The PDK used here is ASAP7 with modified .lib files: the timing, capacitance and power values were changed, while the .lef, .gds and wire RC files are unchanged. All results below are for the modified .lib, and differ from what the original PDK gives.

File: src/rtl/aes_ctr_sequencer.sv
// CTR-mode sequencer for the AES-256 core. It generates counter blocks from
// the IV, keeps at most one core encryption in flight, buffers the keystream
// in a small FIFO and XORs it with the host data stream.
module aes_ctr_sequencer #(
    parameter int NB_W     = 16,
    parameter int KS_DEPTH = 2
) (
    input  logic            clk,
    input  logic            rst,
    input  logic            start,
    input  logic            abort,
    input  logic [127:0]    iv,
    input  logic [NB_W-1:0] num_blocks,
    output logic            busy,
    output logic            done,
    input  logic            key_rdy,
    output logic            core_start,
    output logic [127:0]    core_ctr,
    input  logic            core_done,
    input  logic [127:0]    core_ks,
    input  logic            din_valid,
    output logic            din_ready,
    input  logic [127:0]    din,
    output logic            dout_valid,
    input  logic            dout_ready,
    output logic [127:0]    dout
);

    localparam int AW = (KS_DEPTH > 1) ? $clog2(KS_DEPTH) : 1;
    localparam int CW = $clog2(KS_DEPTH + 1);

    typedef enum logic [2:0] {IDLE, WAITKEY, RUN, DRAIN, FINISH} state_t;

    state_t          state;
    logic [127:0]    ctr;
    logic [NB_W-1:0] total;
    logic [NB_W-1:0] issued;
    logic [NB_W-1:0] outputs;
    logic            outstanding;
    logic [127:0]    ks_mem [KS_DEPTH];
    logic [AW-1:0]   wr_ptr;
    logic [AW-1:0]   rd_ptr;
    logic [CW-1:0]   ks_count;

    logic accept;
    logic out_xfer;
    logic push;
    logic issue;
    logic last_xfer;

    // Handshake and issue decisions, all derived from registered state.
    assign busy      = (state != IDLE);
    assign din_ready = (state == RUN) && (ks_count != '0) && (!dout_valid || dout_ready);
    assign accept    = din_valid && din_ready;
    assign out_xfer  = dout_valid && dout_ready;
    assign push      = (state == RUN) && core_done && outstanding;
    // Counting the in-flight op against FIFO space guarantees every
    // returning keystream block has a slot to land in.
    assign issue     = (state == RUN) && !abort && key_rdy && !outstanding &&
                       (issued < total) &&
                       ((32'(ks_count) + 32'(outstanding)) < KS_DEPTH);
    assign last_xfer = out_xfer && (outputs == total - NB_W'(1));

    // Keystream storage; occupancy lives in ks_count, so no reset is needed.
    always_ff @(posedge clk) begin
        if (push)
            ks_mem[wr_ptr] <= core_ks;
    end

    // Main sequencer FSM with FIFO pointers and registered outputs.
    always_ff @(posedge clk or negedge rst) begin
        if (!rst) begin
            state       <= IDLE;
            ctr         <= '0;
            total       <= '0;
            issued      <= '0;
            outputs     <= '0;
            outstanding <= 1'b0;
            wr_ptr      <= '0;
            rd_ptr      <= '0;
            ks_count    <= '0;
            done        <= 1'b0;
            core_start  <= 1'b0;
            core_ctr    <= '0;
            dout_valid  <= 1'b0;
            dout        <= '0;
        end else begin
            core_start <= 1'b0;
            done       <= 1'b0;
            case (state)
                IDLE: begin
                    // abort is ignored here, so start always wins.
                    if (start) begin
                        ctr         <= iv;
                        total       <= num_blocks;
                        issued      <= '0;
                        outputs     <= '0;
                        outstanding <= 1'b0;
                        state       <= (num_blocks == '0) ? FINISH : WAITKEY;
                    end
                end
                WAITKEY: begin
                    if (abort)
                        state <= IDLE;
                    else if (key_rdy)
                        state <= RUN;
                end
                RUN: begin
                    // issue needs no op in flight and push needs one, so
                    // they never coincide.
                    if (issue) begin
                        core_start  <= 1'b1;
                        core_ctr    <= ctr;
                        ctr         <= {ctr[127:64], ctr[63:0] + 64'd1};
                        issued      <= issued + NB_W'(1);
                        outstanding <= 1'b1;
                    end else if (push) begin
                        outstanding <= 1'b0;
                    end

                    if (abort) begin
                        wr_ptr     <= '0;
                        rd_ptr     <= '0;
                        ks_count   <= '0;
                        dout_valid <= 1'b0;
                        // An op completing this very cycle needs no drain.
                        state      <= (outstanding && !core_done) ? DRAIN : IDLE;
                    end else begin
                        if (push)
                            wr_ptr <= wr_ptr + AW'(1);
                        if (accept)
                            rd_ptr <= rd_ptr + AW'(1);
                        ks_count <= ks_count + CW'(push) - CW'(accept);

                        if (accept) begin
                            dout       <= din ^ ks_mem[rd_ptr];
                            dout_valid <= 1'b1;
                        end else if (out_xfer) begin
                            dout_valid <= 1'b0;
                        end

                        if (out_xfer)
                            outputs <= outputs + NB_W'(1);
                        if (last_xfer)
                            state <= FINISH;
                    end
                end
                DRAIN: begin
                    // The late keystream belongs to a cancelled message.
                    if (core_done) begin
                        outstanding <= 1'b0;
                        state       <= IDLE;
                    end
                end
                FINISH: begin
                    done  <= 1'b1;
                    state <= IDLE;
                end
                default: state <= IDLE;
            endcase
        end
    end

endmodule

File: config.mk
export PLATFORM = asap7
export DESIGN_NAME = aes_ctr_sequencer
export DESIGN_NICKNAME = d
export VERILOG_FILES = /design/src/rtl/aes_ctr_sequencer.sv
export SDC_FILE = /design/constraint.sdc
export NUM_CORES = 1
export LEC_CHECK = 0
export BC_NLDM_LIB_FILES = /design/modified/asap7sc7p5t_AO_RVT_FF_nldm_211120.lib /design/modified/asap7sc7p5t_INVBUF_RVT_FF_nldm_220122.lib /design/modified/asap7sc7p5t_OA_RVT_FF_nldm_211120.lib /design/modified/asap7sc7p5t_SIMPLE_RVT_FF_nldm_211120.lib /design/modified/asap7sc7p5t_SEQ_RVT_FF_nldm_220123.lib
export BUFFER_PORTS_ARGS = -buffer_cell BUFx2_ASAP7_75t_R
export CAP_MARGIN = 5
export CELL_PAD_IN_SITES_DETAIL_PLACEMENT = 2
export CELL_PAD_IN_SITES_GLOBAL_PLACEMENT = 2
export CORE_MARGIN = 1
export CORE_UTILIZATION = 41
export CORNER = BC
export CTS_CLUSTER_DIAMETER = 25
export DETAILED_ROUTE_END_ITERATION = 6
export GPL_TIMING_DRIVEN = 1
export HOLD_SLACK_MARGIN = 5.0
export PLACE_DENSITY_LB_ADDON = 0.12
export SLEW_MARGIN = 0
export SYNTH_ARGS = -nofsm -noshare
export SYNTH_HDL_FRONTEND = slang
export SYNTH_SLANG_ARGS = --single-unit
File: constraint.sdc
# times in ps, capacitances in fF
create_clock -name clk -period 1230 [get_ports clk]
set_clock_uncertainty 5 [all_clocks]
set_input_delay 307.5 -clock clk [delete_from_list [all_inputs] [get_ports clk]]
set_output_delay 307.5 -clock clk [all_outputs]
set_load 2 [all_outputs]
File: asap7_excerpts/config.mk
# From asap7/config.mk (excerpt)
# A value set with ?= is a default, which the design's own settings replace.
export DONT_USE_CELLS          = *x1p*_ASAP7* *xp*_ASAP7*
export DONT_USE_CELLS          += SDF* ICG*
export IO_PLACER_H             ?= M4
export IO_PLACER_V             ?= M5
export PLACE_DENSITY ?= 0.60
export MIN_ROUTING_LAYER       ?= M2
export MIN_CLK_ROUTING_LAYER   ?= M4
export MAX_ROUTING_LAYER       ?= M7
File: asap7_excerpts/tech.lef
# From asap7/lef/asap7_tech_1x_201209.lef (excerpt)
LAYER M2
  TYPE ROUTING ;
  DIRECTION HORIZONTAL ;
  WIDTH 0.018 ;
  PITCH 0.045 0.036 ;
END M2
LAYER M3
  TYPE ROUTING ;
  DIRECTION VERTICAL ;
  PITCH 0.036 ;
  WIDTH 0.018 ;
END M3
LAYER M4
  TYPE ROUTING ;
  DIRECTION HORIZONTAL ;
  PITCH 0.048 ;
  WIDTH 0.024 ;
END M4
LAYER M5
  TYPE ROUTING ;
  DIRECTION VERTICAL ;
  PITCH 0.048 ;
  WIDTH 0.024 ;
END M5
LAYER M6
  TYPE ROUTING ;
  DIRECTION HORIZONTAL ;
  PITCH 0.064 ;
  WIDTH 0.032 ;
END M6
LAYER M7
  TYPE ROUTING ;
  DIRECTION VERTICAL ;
  PITCH 0.064 ;
  WIDTH 0.032 ;
  TYPE ROUTING ;
  DIRECTION VERTICAL ;
END M7
# From asap7/lef/asap7sc7p5t_28_R_1x_220121a.lef (excerpt)
SITE asap7sc7p5t
  CLASS CORE ;
  SIZE 0.054 BY 0.270 ;
END asap7sc7p5t
File: asap7_excerpts/setRC.tcl
# From asap7/setRC.tcl (excerpt)
# kohm/um and fF/um, for estimates until the routed wires are extracted.
set_layer_rc -layer M2 -resistance 4.62311E-02 -capacitance 1.84542E-01
set_layer_rc -layer M3 -resistance 3.63251E-02 -capacitance 1.53955E-01
set_layer_rc -layer M4 -resistance 2.03083E-02 -capacitance 1.89434E-01
set_layer_rc -layer M5 -resistance 1.93005E-02 -capacitance 1.71593E-01
set_layer_rc -layer M6 -resistance 1.18619E-02 -capacitance 1.76146E-01
set_layer_rc -layer M7 -resistance 1.25311E-02 -capacitance 1.47030E-01
set_wire_rc -signal -resistance 3.23151E-02 -capacitance 1.73323E-01
set_wire_rc -clock -resistance 5.13971E-02 -capacitance 1.44549E-01
File: asap7_excerpts/modified/cells.lib
/* Modified .lib (not the original ASAP7 values) */
/* An excerpt, not the whole library; the values are the modified ones that the flow read. It holds,
   for a selection of cell families, the type with the most instances after synthesis (run 1). It
   also covers part of the worst setup path after layout (run 1). Some of that path's arcs have
   their delay table, with only the index points near the path's slews and loads. Of an arc's
   conditions, only those that set its delay on the path are kept. Further tables are examples, with
   their first few index points only. All files have the units and conditions of the first.
   Everything else is left out. */
/* /design/modified/asap7sc7p5t_AO_RVT_FF_nldm_211120.lib (modified) */
library (asap7sc7p5t_AO_RVT_FF_nldm_211120) {
  delay_model : table_lookup;
  capacitive_load_unit (1,ff);
  leakage_power_unit : "1pW";
  time_unit : "1ps";
  voltage_unit : "1V";
  nom_voltage : 0.77;
  lu_table_template (delay_template_7x7_x1) {
    variable_1 : input_net_transition;
    variable_2 : total_output_net_capacitance;
  }
  power_lut_template (power_template_7x7_x1) {
    variable_1 : input_transition_time;
    variable_2 : total_output_net_capacitance;
  }
  cell (AO21x1_ASAP7_75t_R) {
    area : 0.08748;
    leakage_power () {
      value : 180.433;
    }
    pin (Y) {
      direction : output;
      function : "(A1 * A2) + (B)";
      max_capacitance : 46.08;
      timing () {
        related_pin : "B";
        timing_sense : positive_unate;
        timing_type : combinational;
        when : "(!A1 * A2)";
        cell_fall (delay_template_7x7_x1) {
          index_1 ("5, 10, 20");
          index_2 ("0.72, 1.44, 2.88");
          values ( \
            "30.4214, 34.8529, 42.5514", \
            "32.6844, 37.1194, 44.7952", \
            "36.9243, 41.4033, 49.1254" \
          );
        }
      }
      internal_power () {
        related_pin : "B";
        when : "(!A1 * !A2)";
        rise_power (power_template_7x7_x1) {
          index_1 ("5, 10, 20");
          index_2 ("0.72, 1.44");
          values ( \
            "0.209266, 0.219111", \
            "0.199218, 0.207319", \
            "0.193334, 0.200678" \
          );
        }
      }
    }
    pin (A1) {
      direction : input;
      capacitance : 0.582808;
      rise_capacitance : 0.582808;
      fall_capacitance : 0.574901;
    }
    pin (A2) {
      direction : input;
      capacitance : 0.596123;
      rise_capacitance : 0.596123;
      fall_capacitance : 0.595961;
    }
    pin (B) {
      direction : input;
      capacitance : 0.596395;
      rise_capacitance : 0.589209;
      fall_capacitance : 0.596395;
    }
  }
}
/* /design/modified/asap7sc7p5t_INVBUF_RVT_FF_nldm_220122.lib (modified) */
library (asap7sc7p5t_INVBUF_RVT_FF_nldm_211120) {
  lu_table_template (delay_template_7x7_x1) {
    variable_1 : input_net_transition;
    variable_2 : total_output_net_capacitance;
  }
  cell (BUFx2_ASAP7_75t_R) {
    area : 0.0729;
    leakage_power () {
      value : 130.468;
    }
    pin (Y) {
      direction : output;
      function : "A";
      max_capacitance : 92.16;
    }
    pin (A) {
      direction : input;
      capacitance : 0.536649;
      rise_capacitance : 0.536649;
      fall_capacitance : 0.536337;
    }
  }
  cell (BUFx3_ASAP7_75t_R) {
    area : 0.08748;
    pin (Y) {
      direction : output;
      function : "A";
      max_capacitance : 92.16;
      timing () {
        related_pin : "A";
        timing_sense : positive_unate;
        timing_type : combinational;
        cell_fall (delay_template_7x7_x1) {
          index_1 ("20, 40, 80");
          index_2 ("46.08, 92.16");
          values ( \
            "104.365, 174.71", \
            "114.175, 184.444", \
            "127.951, 197.981" \
          );
        }
      }
    }
    pin (A) {
      direction : input;
      capacitance : 0.644967;
      rise_capacitance : 0.64483;
      fall_capacitance : 0.644967;
    }
  }
  cell (INVx1_ASAP7_75t_R) {
    area : 0.04374;
    leakage_power () {
      value : 34.5732;
    }
    pin (Y) {
      direction : output;
      function : "!A";
      max_capacitance : 46.08;
      timing () {
        related_pin : "A";
        timing_sense : negative_unate;
        timing_type : combinational;
        cell_rise (delay_template_7x7_x1) {
          index_1 ("5, 10");
          index_2 ("0.72, 1.44");
          values ( \
            "5.61139, 7.74504", \
            "7.20825, 9.56193" \
          );
        }
      }
    }
    pin (A) {
      direction : input;
      capacitance : 0.608507;
      rise_capacitance : 0.608473;
      fall_capacitance : 0.608507;
    }
  }
}
/* /design/modified/asap7sc7p5t_OA_RVT_FF_nldm_211120.lib (modified) */
library (asap7sc7p5t_OA_RVT_FF_nldm_211120) {
  lu_table_template (delay_template_7x7_x1) {
    variable_1 : input_net_transition;
    variable_2 : total_output_net_capacitance;
  }
  cell (OA21x2_ASAP7_75t_R) {
    area : 0.10206;
    leakage_power () {
      value : 155.095;
    }
    pin (Y) {
      direction : output;
      function : "(A1 * B) + (A2 * B)";
      max_capacitance : 92.16;
      timing () {
        related_pin : "A1";
        timing_sense : positive_unate;
        timing_type : combinational;
        cell_rise (delay_template_7x7_x1) {
          index_1 ("5, 10, 20");
          index_2 ("1.44, 2.88");
          values ( \
            "16.7269, 19.4333", \
            "18.2899, 20.9969", \
            "21.2865, 23.9656" \
          );
        }
      }
    }
    pin (A1) {
      direction : input;
      capacitance : 0.469951;
      rise_capacitance : 0.463691;
      fall_capacitance : 0.469951;
    }
    pin (A2) {
      direction : input;
      capacitance : 0.492852;
      rise_capacitance : 0.492852;
      fall_capacitance : 0.4928;
    }
    pin (B) {
      direction : input;
      capacitance : 0.483604;
      rise_capacitance : 0.483604;
      fall_capacitance : 0.478232;
    }
  }
}
/* /design/modified/asap7sc7p5t_SIMPLE_RVT_FF_nldm_211120.lib (modified) */
library (asap7sc7p5t_SIMPLE_RVT_FF_nldm_250407) {
  lu_table_template (delay_template_7x7) {
    variable_1 : input_net_transition;
    variable_2 : total_output_net_capacitance;
  }
  power_lut_template (power_template_7x7) {
    variable_1 : input_transition_time;
    variable_2 : total_output_net_capacitance;
  }
  cell (AND2x2_ASAP7_75t_R) {
    area : 0.08748;
    cell_leakage_power : 124.29;
    leakage_power () {
      value : 124.29;
    }
    pin (Y) {
      direction : output;
      function : "(A * B)";
      max_capacitance : 92.16;
      timing () {
        related_pin : "B";
        timing_sense : positive_unate;
        timing_type : combinational;
        cell_rise (delay_template_7x7) {
          index_1 ("20, 40");
          index_2 ("1.44, 2.88, 5.76");
          values ( \
            "36.4143, 41.2877, 49.7741", \
            "43.29, 48.2619, 56.847" \
          );
        }
      }
    }
    pin (A) {
      direction : input;
      capacitance : 0.559872;
      rise_capacitance : 0.559872;
      fall_capacitance : 0.548694;
    }
    pin (B) {
      direction : input;
      capacitance : 0.571241;
      rise_capacitance : 0.570378;
      fall_capacitance : 0.571241;
    }
  }
  cell (MAJx2_ASAP7_75t_R) {
    area : 0.13122;
    cell_leakage_power : 149.593;
    leakage_power () {
      value : 149.593;
    }
    pin (Y) {
      direction : output;
      function : "(A * B) + (A * C) + (B * C)";
      max_capacitance : 92.16;
      timing () {
        related_pin : "A";
        timing_sense : positive_unate;
        timing_type : combinational;
        cell_rise (delay_template_7x7) {
          index_1 ("5, 10");
          index_2 ("1.44, 2.88, 5.76");
          values ( \
            "26.2909, 30.3585, 37.3169", \
            "28.5759, 32.6372, 39.5786" \
          );
        }
      }
    }
    pin (A) {
      direction : input;
      capacitance : 0.514869;
      rise_capacitance : 0.514869;
      fall_capacitance : 0.514631;
    }
    pin (B) {
      direction : input;
      capacitance : 0.975546;
      rise_capacitance : 0.966927;
      fall_capacitance : 0.975546;
    }
    pin (C) {
      direction : input;
      capacitance : 0.840107;
      rise_capacitance : 0.838118;
      fall_capacitance : 0.840107;
    }
  }
  cell (NAND2x1_ASAP7_75t_R) {
    area : 0.08748;
    cell_leakage_power : 143.855;
    leakage_power () {
      value : 143.855;
    }
    pin (Y) {
      direction : output;
      function : "(!A) + (!B)";
      max_capacitance : 46.08;
    }
    pin (A) {
      direction : input;
      capacitance : 1.14372;
      rise_capacitance : 1.14372;
      fall_capacitance : 1.10803;
    }
    pin (B) {
      direction : input;
      capacitance : 1.14538;
      rise_capacitance : 1.14368;
      fall_capacitance : 1.14538;
    }
  }
  cell (NAND2x2_ASAP7_75t_R) {
    area : 0.1458;
    pin (Y) {
      direction : output;
      function : "(!A) + (!B)";
      max_capacitance : 92.16;
      timing () {
        related_pin : "A";
        timing_sense : negative_unate;
        timing_type : combinational;
        cell_rise (delay_template_7x7) {
          index_1 ("160, 320");
          index_2 ("23.04, 46.08, 92.16");
          values ( \
            "105.385, 150.641, 227.014", \
            "144.355, 204.207, 296.191" \
          );
        }
      }
    }
    pin (A) {
      direction : input;
      capacitance : 2.22504;
      rise_capacitance : 2.22504;
      fall_capacitance : 2.15836;
    }
    pin (B) {
      direction : input;
      capacitance : 2.35507;
      rise_capacitance : 2.35103;
      fall_capacitance : 2.35507;
    }
  }
  cell (NOR2x1_ASAP7_75t_R) {
    area : 0.08748;
    cell_leakage_power : 96.7918;
    leakage_power () {
      value : 96.7918;
    }
    pin (Y) {
      direction : output;
      function : "(!A * !B)";
      max_capacitance : 46.08;
      timing () {
        related_pin : "A";
        timing_sense : negative_unate;
        timing_type : combinational;
        cell_rise (delay_template_7x7) {
          index_1 ("5, 10, 20");
          index_2 ("0.72, 1.44, 2.88");
          values ( \
            "9.47291, 12.1103, 17.2688", \
            "11.1745, 13.896, 19.0803", \
            "13.3666, 16.6115, 22.372" \
          );
        }
      }
      internal_power () {
        related_pin : "B";
        rise_power (power_template_7x7) {
          index_1 ("5, 10");
          index_2 ("0.72, 1.44, 2.88");
          values ( \
            "0.524499, 0.536621, 0.546369", \
            "0.511023, 0.521075, 0.534322" \
          );
        }
      }
    }
    pin (A) {
      direction : input;
      capacitance : 0.893341;
      rise_capacitance : 0.863255;
      fall_capacitance : 0.893341;
    }
    pin (B) {
      direction : input;
      capacitance : 0.905436;
      rise_capacitance : 0.905436;
      fall_capacitance : 0.903829;
    }
  }
  cell (OR3x1_ASAP7_75t_R) {
    area : 0.08748;
    cell_leakage_power : 125.228;
    leakage_power () {
      value : 125.228;
    }
    pin (Y) {
      direction : output;
      function : "(A) + (B) + (C)";
      max_capacitance : 46.08;
    }
    pin (A) {
      direction : input;
      capacitance : 0.562178;
      rise_capacitance : 0.562178;
      fall_capacitance : 0.561122;
    }
    pin (B) {
      direction : input;
      capacitance : 0.527341;
      rise_capacitance : 0.517256;
      fall_capacitance : 0.527341;
    }
    pin (C) {
      direction : input;
      capacitance : 0.55579;
      rise_capacitance : 0.54452;
      fall_capacitance : 0.55579;
    }
  }
  cell (OR4x1_ASAP7_75t_R) {
    area : 0.10206;
    pin (Y) {
      direction : output;
      function : "(A) + (B) + (C) + (D)";
      max_capacitance : 46.08;
      timing () {
        related_pin : "A";
        timing_sense : positive_unate;
        timing_type : combinational;
        cell_fall (delay_template_7x7) {
          index_1 ("5, 10, 20");
          index_2 ("0.72, 1.44");
          values ( \
            "31.0307, 35.1418", \
            "32.5312, 36.6479", \
            "36.3989, 40.4956" \
          );
        }
      }
    }
    pin (A) {
      direction : input;
      capacitance : 0.56496;
      rise_capacitance : 0.56496;
      fall_capacitance : 0.563627;
    }
    pin (B) {
      direction : input;
      capacitance : 0.527735;
      rise_capacitance : 0.517844;
      fall_capacitance : 0.527735;
    }
    pin (C) {
      direction : input;
      capacitance : 0.526607;
      rise_capacitance : 0.515713;
      fall_capacitance : 0.526607;
    }
    pin (D) {
      direction : input;
      capacitance : 0.542181;
      rise_capacitance : 0.530336;
      fall_capacitance : 0.542181;
    }
  }
  cell (TIEHIx1_ASAP7_75t_R) {
    area : 0.04374;
    cell_leakage_power : 1.51348;
    leakage_power () {
      value : 1.51348;
    }
    pin (H) {
      direction : output;
      function : "1";
    }
  }
  cell (XNOR2x2_ASAP7_75t_R) {
    area : 0.16038;
    cell_leakage_power : 328.797;
    leakage_power () {
      value : 328.797;
    }
    pin (Y) {
      direction : output;
      function : "(A * B) + (!A * !B)";
      max_capacitance : 92.16;
    }
    pin (A) {
      direction : input;
      capacitance : 1.10388;
      rise_capacitance : 1.09735;
      fall_capacitance : 1.10388;
    }
    pin (B) {
      direction : input;
      capacitance : 1.03463;
      rise_capacitance : 1.03463;
      fall_capacitance : 0.936581;
    }
  }
  cell (XOR2x2_ASAP7_75t_R) {
    area : 0.16038;
    pin (Y) {
      direction : output;
      function : "(A * !B) + (!A * B)";
      max_capacitance : 92.16;
      timing () {
        related_pin : "B";
        timing_sense : non_unate;
        timing_type : combinational;
        cell_fall (delay_template_7x7) {
          index_1 ("40, 80, 160, 320");
          index_2 ("1.44, 2.88");
          values ( \
            "44.8276, 49.3279", \
            "54.8606, 59.5891", \
            "69.878, 74.9799", \
            "92.6844, 98.3115" \
          );
        }
      }
    }
    pin (A) {
      direction : input;
      capacitance : 1.01574;
      rise_capacitance : 0.937093;
      fall_capacitance : 1.01574;
    }
    pin (B) {
      direction : input;
      capacitance : 1.10337;
      rise_capacitance : 1.10337;
      fall_capacitance : 1.0967;
    }
  }
}
/* /design/modified/asap7sc7p5t_SEQ_RVT_FF_nldm_220123.lib (modified) */
library (asap7sc7p5t_SEQ_RVT_FF_nldm_220123) {
  lu_table_template (delay_template_7x7) {
    variable_1 : input_net_transition;
    variable_2 : total_output_net_capacitance;
  }
  power_lut_template (passive_power_template_7x1) {
    variable_1 : input_transition_time;
  }
  cell (DFFASRHQNx1_ASAP7_75t_R) {
    area : 0.37908;
    leakage_power () {
      value : 257.406;
    }
    pin (QN) {
      direction : output;
      function : "IQN";
      max_capacitance : 46.08;
      timing () {
        related_pin : "CLK";
        timing_sense : non_unate;
        timing_type : rising_edge;
        cell_rise (delay_template_7x7) {
          index_1 ("10, 20, 40, 80");
          index_2 ("5.76, 11.52, 23.04");
          values ( \
            "89.7147, 115.455, 163.374", \
            "93.9434, 119.674, 167.594", \
            "100.07, 125.79, 173.74", \
            "108.09, 133.824, 181.671" \
          );
        }
      }
    }
    pin (CLK) {
      direction : input;
      capacitance : 0.402522;
      rise_capacitance : 0.402522;
      fall_capacitance : 0.402366;
      internal_power () {
        when : "(!D * !RESETN * !SETN * !QN)";
        rise_power (passive_power_template_7x1) {
          index_1 ("5, 10");
          values ( \
            "0.371295, 0.365923" \
          );
        }
      }
    }
    pin (D) {
      direction : input;
      capacitance : 0.498743;
      rise_capacitance : 0.498743;
      fall_capacitance : 0.496409;
    }
    pin (RESETN) {
      direction : input;
      capacitance : 0.642327;
      rise_capacitance : 0.642327;
      fall_capacitance : 0.640242;
    }
    pin (SETN) {
      direction : input;
      capacitance : 0.931568;
      rise_capacitance : 0.929688;
      fall_capacitance : 0.931568;
    }
    ff (IQN,IQNN) {
      clear : "!SETN";
      clocked_on : "CLK";
      next_state : "!D";
      preset : "!RESETN";
    }
  }
}
# results with the modified .lib
; Use of the excerpt's cells after synthesis (run 1)
[synth_cell_usage]
columns = cell, count, area_um2
row1 = AO21x1, 572, 50.039
row2 = DFFASRHQNx1, 443, 167.932
row3 = INVx1, 380, 16.621
row4 = NOR2x1, 366, 32.018
row5 = OA21x2, 291, 29.699
row6 = BUFx2, 230, 16.767
row7 = OR3x1, 194, 16.971
row8 = XNOR2x2, 156, 25.019
row9 = AND2x2, 154, 13.472
row10 = NAND2x1, 114, 9.973
row11 = OR4x1, 33, 3.368
row12 = XOR2x2, 19, 3.047
row13 = BUFx3, 4, 0.350
row14 = MAJx2, 2, 0.262
row15 = TIEHIx1, 1, 0.044
row16 = other types (29), 558, 109.831
row17 = total, 3517, 495.414

; Worst setup path after layout (run 1), arc by arc
; Extracted parasitics: loads include the wires, and delays are computed at the effective capacitance, not at the whole load.
[layout_path_start]
path_kind = register to register
launch_clock_arrival_ps = 155.7
[layout_arcs]
columns = cell, arc, edge_in_out, wire_delay_in_ps, input_transition_ps, fanout, output_load_fF, arc_delay_ps
row1 = DFFASRHQNx1, CLK->QN, rise->rise, 0.0, 29.3, 13, 12.89, 126.8
row2 = XOR2x2, B->Y, rise->fall, 3.4, 136.4, 1, 0.73, 63.0
row3 = OR4x1, A->Y, fall->fall, 0.1, 15.8, 1, 0.91, 35.8
row4 = OR4x1, D->Y, fall->fall, 0.1, 15.4, 1, 0.71, 38.7
row5 = AO21x1, B->Y, fall->fall, 0.1, 14.3, 1, 1.29, 37.9
row6 = AO31x2, A3->Y, fall->fall, 0.2, 20.4, 12, 12.49, 63.3
row7 = BUFx3, A->Y, fall->fall, 6.3, 77.8, 60, 50.01, 125.5
row8 = NAND2x2, A->Y, fall->rise, 4.8, 187.5, 58, 51.43, 165.2
row9 = AO221x1, A1->Y, rise->rise, 9.7, 243.7, 1, 0.68, 107.5
row10 = AND2x2, B->Y, rise->rise, 0.1, 27.5, 1, 0.61, 36.2
[layout_path_end]
t_arrival_ps = 980.4
t_required_ps = 1352.9
setup_slack_ps = 372.6

# results with the modified .lib
==> results.cfg, run 1 <==
[sta]
rsz0062_at_grt = false
finalCriticalPeriod_ps = 857
slew_viol_final = 0
relSlewSlack = 0.144
fmax_mhz = 1170
finalHoldViolCount = 0
setup-violations-final = 0
finalCritPeriodShare = 0.697
finalSetupTns_ps = 0
worstMarginPinSlew_ps = 274
hold_ws_ps = 58.7

[power]
switchingPower_w = 0.00120
power.internal_w = 0.00321
combPwrFrac = 0.423
p_leak_nw = 510
powerDensity_nw_per_um2 = 7620
power_frac_clock = 0.172
vdd.ir_drop.worst_uv = 1950
switching_share = 0.273
p_seq_frac = 0.405

[die]
dieHeight_um = 36.8
ios = 669
start_util = 0.413
design.core.area_sq_um = 1200
die_w_um = 36.8
dieArea_sq_um = 1350
num_rows = 128

[place]
place_area_sq_um = 560
dpl.hpwl_um = 9960
io_buffers = 668
gp_congestion = 0.571

[route]
firstDrtPassIters = 5
drtIter0Drc = 724
route.m3.wl_um = 6060
wl_m4_um = 1590
drc = 0
wl_m2_um = 5170
via_per_inst = 7.32
antenna_left = 0
routed_wl_um = 13600
routedWlPerCell_um = 2.82
via_count = 35239

[setup_path]
path_max_fanout = 60
arrival_ps = 980
end_kind = flip-flop
path_cells = XOR2x2, OR4x1, OR4x1, AO21x1, AO31x2, BUFx3, NAND2x2, AO221x1, AND2x2
critPathMostFrequentCell = OR4x1
max_stage_delay_ps = 165
crit_path_top_delay_cell = NAND2x2
path_class = reg2reg
ff2ff_setup_slack_ps = 373
cp.required_ps = 1353
cp-start-kind = flip-flop

[global_routing]
grtUsagem2 = 0.266
grt_max_degree = 96
m4_usage = 0.0540
top_usage_layer = M2
grt_util_m3 = 0.221
first_global_vias = 33477
grt-ovfl-total = 0
grt_usage = 0.118
grt_pass1_wl_um = 19900

[cts]
numCtsBuffers = 39
cts_sinks = 699
cts_setup_buffers = 0
clock_latency_ps = 157
clk_pin_slew_ps = 29
cts_buffer_depth = 3
clock-root-buffer = BUFx8
ctsHtreeMaxLevel = 2
cts_resized = 0
cts_hold_buf = 0
tritoncts = done

[logic_synthesis]
syn_avg_cell_area_sq_um = 0.141
ys_seq_elements = 699
async_flop_share = 0.634
ys.flop_type = DFFASRHQNx1
synth.distinct_cells = 44
netlist_area_sq_um = 495
synth-seq-area-share = 0.490
syn_inst = 3517
ys_warn_count = 1

[layout]
design_area_sq_um = 579
syn_to_final_growth_pct = 16.8
multi_input_area_sq_um = 219
antenna_cells = 0
ff_latch_area_sq_um = 243
fill_cells = 7895
finalNetCount = 4875
drive_above_1_share = 0.328

[run]
max_cap_viol_count = 0

[outcome]
status = finished, final reports clean

[worst_hold_path]
hp-class = reg2reg
## power groups by stage
stage | Clock [W] | Combinational (W) | Sequential, W
CTS | 0.000765 | 0.00187 | 0.00179
finish | 0.000756 | 0.00186 | 0.00179
global placement | 0 | 0.00185 | 0.00181
floorplan | 0 | 0.00148 | 0.00177
global route | 0.000791 | 0.00195 | 0.00181
detailed placement | 0 | 0.00186 | 0.00182
## synth_stat cells (all sizes together) (4+ instances only)
master,n,area share
AND2,155,0.027
AND3,68,0.012
AND4,25,0.0053
AND5,13,0.0034
AO21,572,0.10
AO22,10,0.0026
AO221,30,0.0088
AO32,20,0.0047
AOI21,15,0.0035
AOI211,6,0.0021
BUF,237,0.035
DFFASRHQN,443,0.34
DFFHQN,256,0.15
INV,380,0.034
NAND2,114,0.020
NAND3,4,0.0013
NOR2,366,0.065
NOR3,4,0.0013
OA21,291,0.060
OA211,23,0.0054
OAI21,18,0.0042
OAI22,4,0.0012
OR2,27,0.0048
OR3,194,0.034
OR4,33,0.0068
OR5,17,0.0040
XNOR2,157,0.051
XOR2,19,0.0062
## final timing paths
kind / from / to / depth (start not counted)
setup / recovery: total[6] / ctr[6] / 9
hold / removal: dout_valid / dout_valid / 1
setup reg to reg: total[6] / ctr[6] / 9
hold reg to reg: dout_valid / dout_valid / 1
max in group asynchronous: rst / ctr[72] / 3
min in group asynchronous: rst / dout[106] / 1
## layout make-up
| type | count | area share |
|---|---|---|
| clock buffer | 63 | 0.0292 |
| clock inverter | 7 | 0.00184 |
| timing repair buffer | 704 | 0.0922 |
| multi-input combinational | 2200 | 0.379 |
| inverter | 380 | 0.0288 |
| tap | 321 | 0.0162 |
| tie | 443 | 0.0335 |
| sequential | 699 | 0.419 |
## cell usage in the layout (no fill, tap or decap), drive strengths merged, types with 155 or more instances in the layout
cell type  instances
NOR2             366
DFFHQN           256
AO21             572
DFFASRHQN        443
BUF              767
AND2             155
OR3              194
INV              385
OA21             291
TIEHI            443
XNOR2            157
## metrics by stage
stage / util / power [W] / std cells / setup WS [ps]
after CTS: 0.481 / 0.00442 / 4814 / 390
after global placement: 0.466 / 0.00366 / 4744 / 353
after global routing: 0.482 / 0.00455 / 4817 / 350
after floorplan: - / 0.00325 / 3959 / 524
final: 0.482 / 0.00441 / 4817 / 373
after detailed placement: 0.466 / 0.00369 / 4744 / 350
## layer usage
layer	part of all wire	up-vias
M7	0	-
M6	0	0
M5	0.057	8
M4	0.12	446
M3	0.45	1809
M2	0.38	19917
M1	-	13059
## registers in the layout (all words and copies together) (netlist names), 2 cells and up
name,count
total,16
issued,16
dout,128
outputs,16
ks_count,2
core_ctr,128
ks_mem,256
ctr,128
state,3
## cell families (layout without fill, tap and decap cells)
logic type,after synthesis,count (layout),synth area share
compound gates,1002,1002,0.198
xor+xnor,176,176,0.0570
fa+ha+maj,2,2,0.000530
buf+inv,617,1154,0.0689
flops,699,699,0.490
other cells,1,443,0.0000883
simple gates,1020,1020,0.185
## worst max-delay path: cells and delay by family (launching register included)
kind	cells	cell delay, ps
xor+xnor	1	63
compound gates	3	209
buf+inv	1	126
simple gates	4	276
flops	1	127
Power figures use the tool's default switching activity.
==> run 2: changes to the inputs <==
--- a/config.mk
+++ b/config.mk
@@ -11,7 +11,7 @@
 export CELL_PAD_IN_SITES_DETAIL_PLACEMENT = 2
 export CELL_PAD_IN_SITES_GLOBAL_PLACEMENT = 2
 export CORE_MARGIN = 1
-export CORE_UTILIZATION = 41
+export CORE_UTILIZATION = 34
 export CORNER = BC
 export CTS_CLUSTER_DIAMETER = 25
 export DETAILED_ROUTE_END_ITERATION = 6
==> constraint.sdc (replaced) <==
# times in ps, capacitances in fF
create_clock -name clk -period 690 [get_ports clk]
set_clock_uncertainty 5 [all_clocks]
set_input_delay 172.5 -clock clk [delete_from_list [all_inputs] [get_ports clk]]
set_output_delay 172.5 -clock clk [all_outputs]
set_load 2 [all_outputs]
# results with the modified .lib
==> run 2 against run 1 <==
Hold slack lost 28 ps; flip-flop and latch count is the same; final area grew 0.96%; combinational power grew 79%; via count grew 0.18%; global-route usage shrank 1.7 points; power grew 78%; register-to-register slack lost 310 ps; core utilization shrank 8.0 points.
==> results.cfg, run 2 (synthesis gave the netlist of run 1 again) <==
[outcome]
status = finished, final reports clean

[power]
p_seq_frac = 0.403
switchingPower_w = 0.00214
vdd.ir_drop.worst_uv = 5010
power.internal_w = 0.00570
switching_share = 0.273
p_leak_nw = 519
combPwrFrac = 0.425
powerDensity_nw_per_um2 = 13400
power_frac_clock = 0.172
total_power_w = 0.00785

[route]
antenna_left = 0
via_per_inst = 7.21
via_count = 35301
firstDrtPassIters = 6
routedWlPerCell_um = 2.86
routed_wl_um = 14000
drc = 0
drtIter0Drc = 689

[layout]
multi_input_area_sq_um = 219
layout_commonest_cell = BUFx2
fill_cells = 8836
utilization = 0.402
finalNetCount = 4920
largest_reg_flops = 256
ff_latch_area_sq_um = 243
mostFrequentLayoutCells = 678 x BUFx2, 572 x AO21x1, 443 x DFFASRHQNx1, 443 x TIEHIx1, 379 x INVx1
antenna_cells = 0
drive_above_1_share = 0.335
largest-register = ks_mem
syn_to_final_growth_pct = 17.9
post_layout_nonfiller_instances = 4896

[setup_path]
ff2ff_setup_slack_ps = 64
path_class = reg2out
path_cells = AND3x4, BUFx3, INVx1, BUFx2
crit_path_top_delay_cell = DFFASRHQNx1
path_max_fanout = 16
cp_num_buf_inv = 3
reg2reg_depth = 8
r2r_start = total[11]
r2r-end = ctr[37]
arrival_ps = 466
end_kind = output pin
max_stage_delay_ps = 115
crit_family = flip-flops
cp.required_ps = 513
cp-start-kind = flip-flop

[cts]
cts_buffer_depth = 3
ctsHtreeMaxLevel = 2
clock-root-buffer = BUFx8
clk_pin_slew_ps = 24
cts_sinks = 699
tritoncts = done
numCtsBuffers = 41
clock_latency_ps = 159

[sta]
finalHoldViolCount = 0
slew_viol_final = 0
finalSetupTns_ps = 0
finalCritPeriodShare = 0.932
setup-violations-final = 0
relSlewSlack = 0.242
finalCriticalPeriod_ps = 643
rsz0062_at_grt = false
worstMarginPinSlew_ps = 242
fmax_mhz = 1550

[place]
dpl.hpwl_um = 10200
dp_cells = 4820
io_buffers = 668
gp_congestion = 0.553

[die]
ios = 669
start_util = 0.341
die_w_um = 40.2
dieHeight_um = 40.2
design.core.area_sq_um = 1450
dieArea_sq_um = 1610
num_rows = 141

[run]
max_cap_viol_count = 0

[global_routing]
first_global_vias = 33375
grt-ovfl-total = 0
grt_max_degree = 86
grt_usage = 0.101
grt_pass1_wl_um = 20300

[worst_hold_path]
hp-class = in2async
run 2: changes by cell type in the layout (fill, tap and decap cells not counted), moves of 2 or more:
cell | previous run | this run
BUFx2 | 668 | 678
BUFx3 | 22 | 41
BUFx16f | 39 | 41
BUFx12 | 3 | 1
INVx5 | 2 | 0
BUFx6f | 13 | 39
BUFx24 | 3 | 1
BUFx8 | 17 | 12
run 2: power by group through the flow:
stage,clock network (W),registers (W),logic (W)
floorplan,0,0.00315,0.00264
CTS,0.00138,0.00317,0.00336
finish,0.00135,0.00316,0.00333
global placement,0,0.00322,0.00333
global route,0.00142,0.00320,0.00349
detailed placement,0,0.00323,0.00335
run 2: how the worst max path moves through the flow:
stage | startpoint | to | cells after the start
final | state[1] | busy | 4
after global placement | abort | ctr[37] | 6
after CTS | state[1] | busy | 4
after global routing | state[1] | busy | 4
after detailed placement | abort | ctr[37] | 6
after floorplan | abort | outputs[15] | 8
run 2: metal layers:
layer / GRT usage / routed length, um / vias up
M1: - / - / 13151
M2: 0.244 / 5860 / 20111
M3: 0.180 / 5890 / 1566
M4: 0.0410 / 1380 / 457
M5: 0.0374 / 868 / 10
M6: 0 / 0 / 6
M7: 0 / 0 / -
run 2: area by class of cell:
cell class	count	area share
multi-input cells	2200	0.376
inverters	380	0.0285
clock buffers	68	0.0290
clock inverters	6	0.00165
well taps	353	0.0176
tie cells	443	0.0332
repair buffers	747	0.0991
flip-flops and latches	699	0.415
run 2: metrics by stage:
stage          cell area (sq um)  hold slack [ps]  setup WS [ps]
2_1_floorplan                515             53.3            147
3_3_place_gp                 566             57.8           48.2
3_5_place_dp                 566             58.0           46.0
4_1_cts                      584             16.3           26.8
5_1_grt                      584             18.8           18.3
6_report                     584             30.9           46.8
run 2: repair_timing:
action                                  CTS  global route
hold endpoints to repair                  7             0
hold buffers                              1             0
endpoints found under the setup margin    1             0
resized for setup                         1             0
setup buffers                             1             0
==> run 3: changes to the inputs <==
--- a/config.mk
+++ b/config.mk
@@ -6,12 +6,10 @@
 export NUM_CORES = 1
 export LEC_CHECK = 0
 export BC_NLDM_LIB_FILES = /design/modified/asap7sc7p5t_AO_RVT_FF_nldm_211120.lib /design/modified/asap7sc7p5t_INVBUF_RVT_FF_nldm_220122.lib /design/modified/asap7sc7p5t_OA_RVT_FF_nldm_211120.lib /design/modified/asap7sc7p5t_SIMPLE_RVT_FF_nldm_211120.lib /design/modified/asap7sc7p5t_SEQ_RVT_FF_nldm_220123.lib
-export BUFFER_PORTS_ARGS = -buffer_cell BUFx2_ASAP7_75t_R
+export BUFFER_PORTS_ARGS = -buffer_cell BUFx3_ASAP7_75t_R
 export CAP_MARGIN = 5
-export CELL_PAD_IN_SITES_DETAIL_PLACEMENT = 2
-export CELL_PAD_IN_SITES_GLOBAL_PLACEMENT = 2
 export CORE_MARGIN = 1
-export CORE_UTILIZATION = 34
+export CORE_UTILIZATION = 55
 export CORNER = BC
 export CTS_CLUSTER_DIAMETER = 25
 export DETAILED_ROUTE_END_ITERATION = 6
==> constraint.sdc (replaced) <==
# times in ps, capacitances in fF
create_clock -name clk -period 710 [get_ports clk]
set_clock_uncertainty 5 [all_clocks]
set_input_delay 177.5 -clock clk [delete_from_list [all_inputs] [get_ports clk]]
set_output_delay 177.5 -clock clk [all_outputs]
set_load 2 [all_outputs]
# results with the modified .lib
==> run 3 against run 2 <==
The run now ends with max-slew violations unresolved; via count fell by 1.0%; hold slack better by 6.5 ps; worst setup slack got worse by 4.5 ps; first-iteration DRC count increased by 45%; final area rose by 0.40%; die area decreased by 36%; clock-buffer cell count fell by 13; flip-flop and latch count did not move; critical path depth stayed put; sequential power fell by 3%; power shrank 3.0%; clock power shrank 13%; critical path type unchanged; critical endpoint unchanged; largest cell class unchanged; largest power group unchanged.
==> results.cfg, run 3 (synthesis gave the netlist of run 1 again) <==
[setup_path]
path_class = reg2out
cp-start-kind = flip-flop
cp.required_ps = 528
path_max_fanout = 20
crit_path_top_delay_cell = DFFASRHQNx1
max_stage_delay_ps = 111
critPathMostFrequentCell = BUFx3
end_kind = output pin
arrival_ps = 485
path_cells = AND3x2, BUFx3, INVx1, BUFx3

[place]
dpl.hpwl_um = 8410
place_area_sq_um = 570
gp_congestion = 0.592
io_buffers = 668
dp_cells = 4714

[route]
drc = 0
via_per_inst = 7.31
routedWlPerCell_um = 2.43
firstDrtPassIters = 4
via_count = 34948
routed_wl_um = 11600
drtIter0Drc = 999
antenna_left = 0

[cts]
cts_resized = 0
cts_buffer_depth = 3
clock_latency_ps = 153
cts_sinks = 699
cts_hold_buf = 1
ctsHtreeMaxLevel = 2
clock-root-buffer = BUFx8
numCtsBuffers = 37
clk_pin_slew_ps = 25
cts_setup_buffers = 0
tritoncts = done

[sta]
rsz0062_at_grt = false
finalHoldViolCount = 0
finalSetupTns_ps = 0
fmax_mhz = 1500
relSlewSlack = -0.00470
finalCritPeriodShare = 0.940
slew_viol_final = 12
setup-violations-final = 0
finalCriticalPeriod_ps = 668
worstMarginPinSlew_ps = 322

[layout]
finalNetCount = 4886
layout_commonest_cell = BUFx3
multi_input_area_sq_um = 219
syn_to_final_growth_pct = 18.4
mostFrequentLayoutCells = 688 x BUFx3, 572 x AO21x1, 443 x DFFASRHQNx1, 443 x TIEHIx1, 380 x INVx1
post_layout_nonfiller_instances = 4783
largest-register = ks_mem
antenna_cells = 0
design_area_sq_um = 586
fill_cells = 4815
ff_latch_area_sq_um = 243
drive_above_1_share = 0.329
largest_reg_flops = 256

[global_routing]
grt_pass1_wl_um = 17500
grt_max_degree = 113
grt_usage = 0.132
grt-ovfl-total = 0
first_global_vias = 31522

[power]
vdd.ir_drop.worst_uv = 3960
powerDensity_nw_per_um2 = 13000
p_leak_nw = 530
total_power_w = 0.00761

[die]
dieArea_sq_um = 1020
ios = 669
start_util = 0.557
design.core.area_sq_um = 890
dieHeight_um = 32.0
die_w_um = 32.0
num_rows = 110

[worst_hold_path]
hp-class = in2reg

[outcome]
violations = max-slew violations
status = finished, violations left

[run]
max_cap_viol_count = 0
[run 3: cell types whose count changed in the layout (fill, tap and decap cells not counted), sizes merged]
cell	change
BUF	-43
CKINVDC	+2
INV	+5
[run 3: worst max-delay path, delay by kind of cell (launching register included)]
kind                   cells  cell delay (ps)
flip-flops                 1              111
buffers and inverters      3              126
AND/OR/NAND/NOR            1               89
[run 3: layout make-up]
cell class | instances | share of cell area
Tie cell | 443 | 0.0330
Tap cell | 276 | 0.0137
Timing Repair Buffer | 717 | 0.110
Clock inverter | 13 | 0.00363
Sequential cell | 699 | 0.414
Inverter | 380 | 0.0284
Multi-Input combinational cell | 2200 | 0.374
Clock buffer | 55 | 0.0239
[run 3: report_power, final]
group,switching [W],internal [W]
registers,0.000387,0.00269
logic,0.00120,0.00216
clock network,0.000470,0.000706
[run 3: path summary, 6_finish.rpt]
kind                            start             to  slack [ps]  depth (start not counted)
min in group asynchronous         rst      dout[102]          39                          2
max in group asynchronous         rst   core_ctr[38]         432                          3
min                            iv[22]        ctr[22]          37                          3
max                          state[1]           busy          42                          4
max reg2reg                  total[4]  core_ctr[105]          65                          9
min reg2reg                dout_valid     dout_valid          58                          1
[run 3: metal layers]
metal / global-route usage / vias to the layer above / wire (um)
M1: - / 13081 / -
M2: 0.310 / 18840 / 4060
M3: 0.241 / 2547 / 5130
M4: 0.0583 / 476 / 1740
M5: 0.0468 / 4 / 675
M6: 0 / 0 / 3
M7: 0 / - / 0
[run 3: through the flow]
step	utilization	hold slack, ps	setup WS, ps
finish	0.659	37.4	42.3
global route	0.659	24.2	24.4
CTS	0.659	26.7	37.8
detailed placement	0.641	56.8	58.9
global placement	0.641	56.4	65.2
floorplan	-	53.3	162
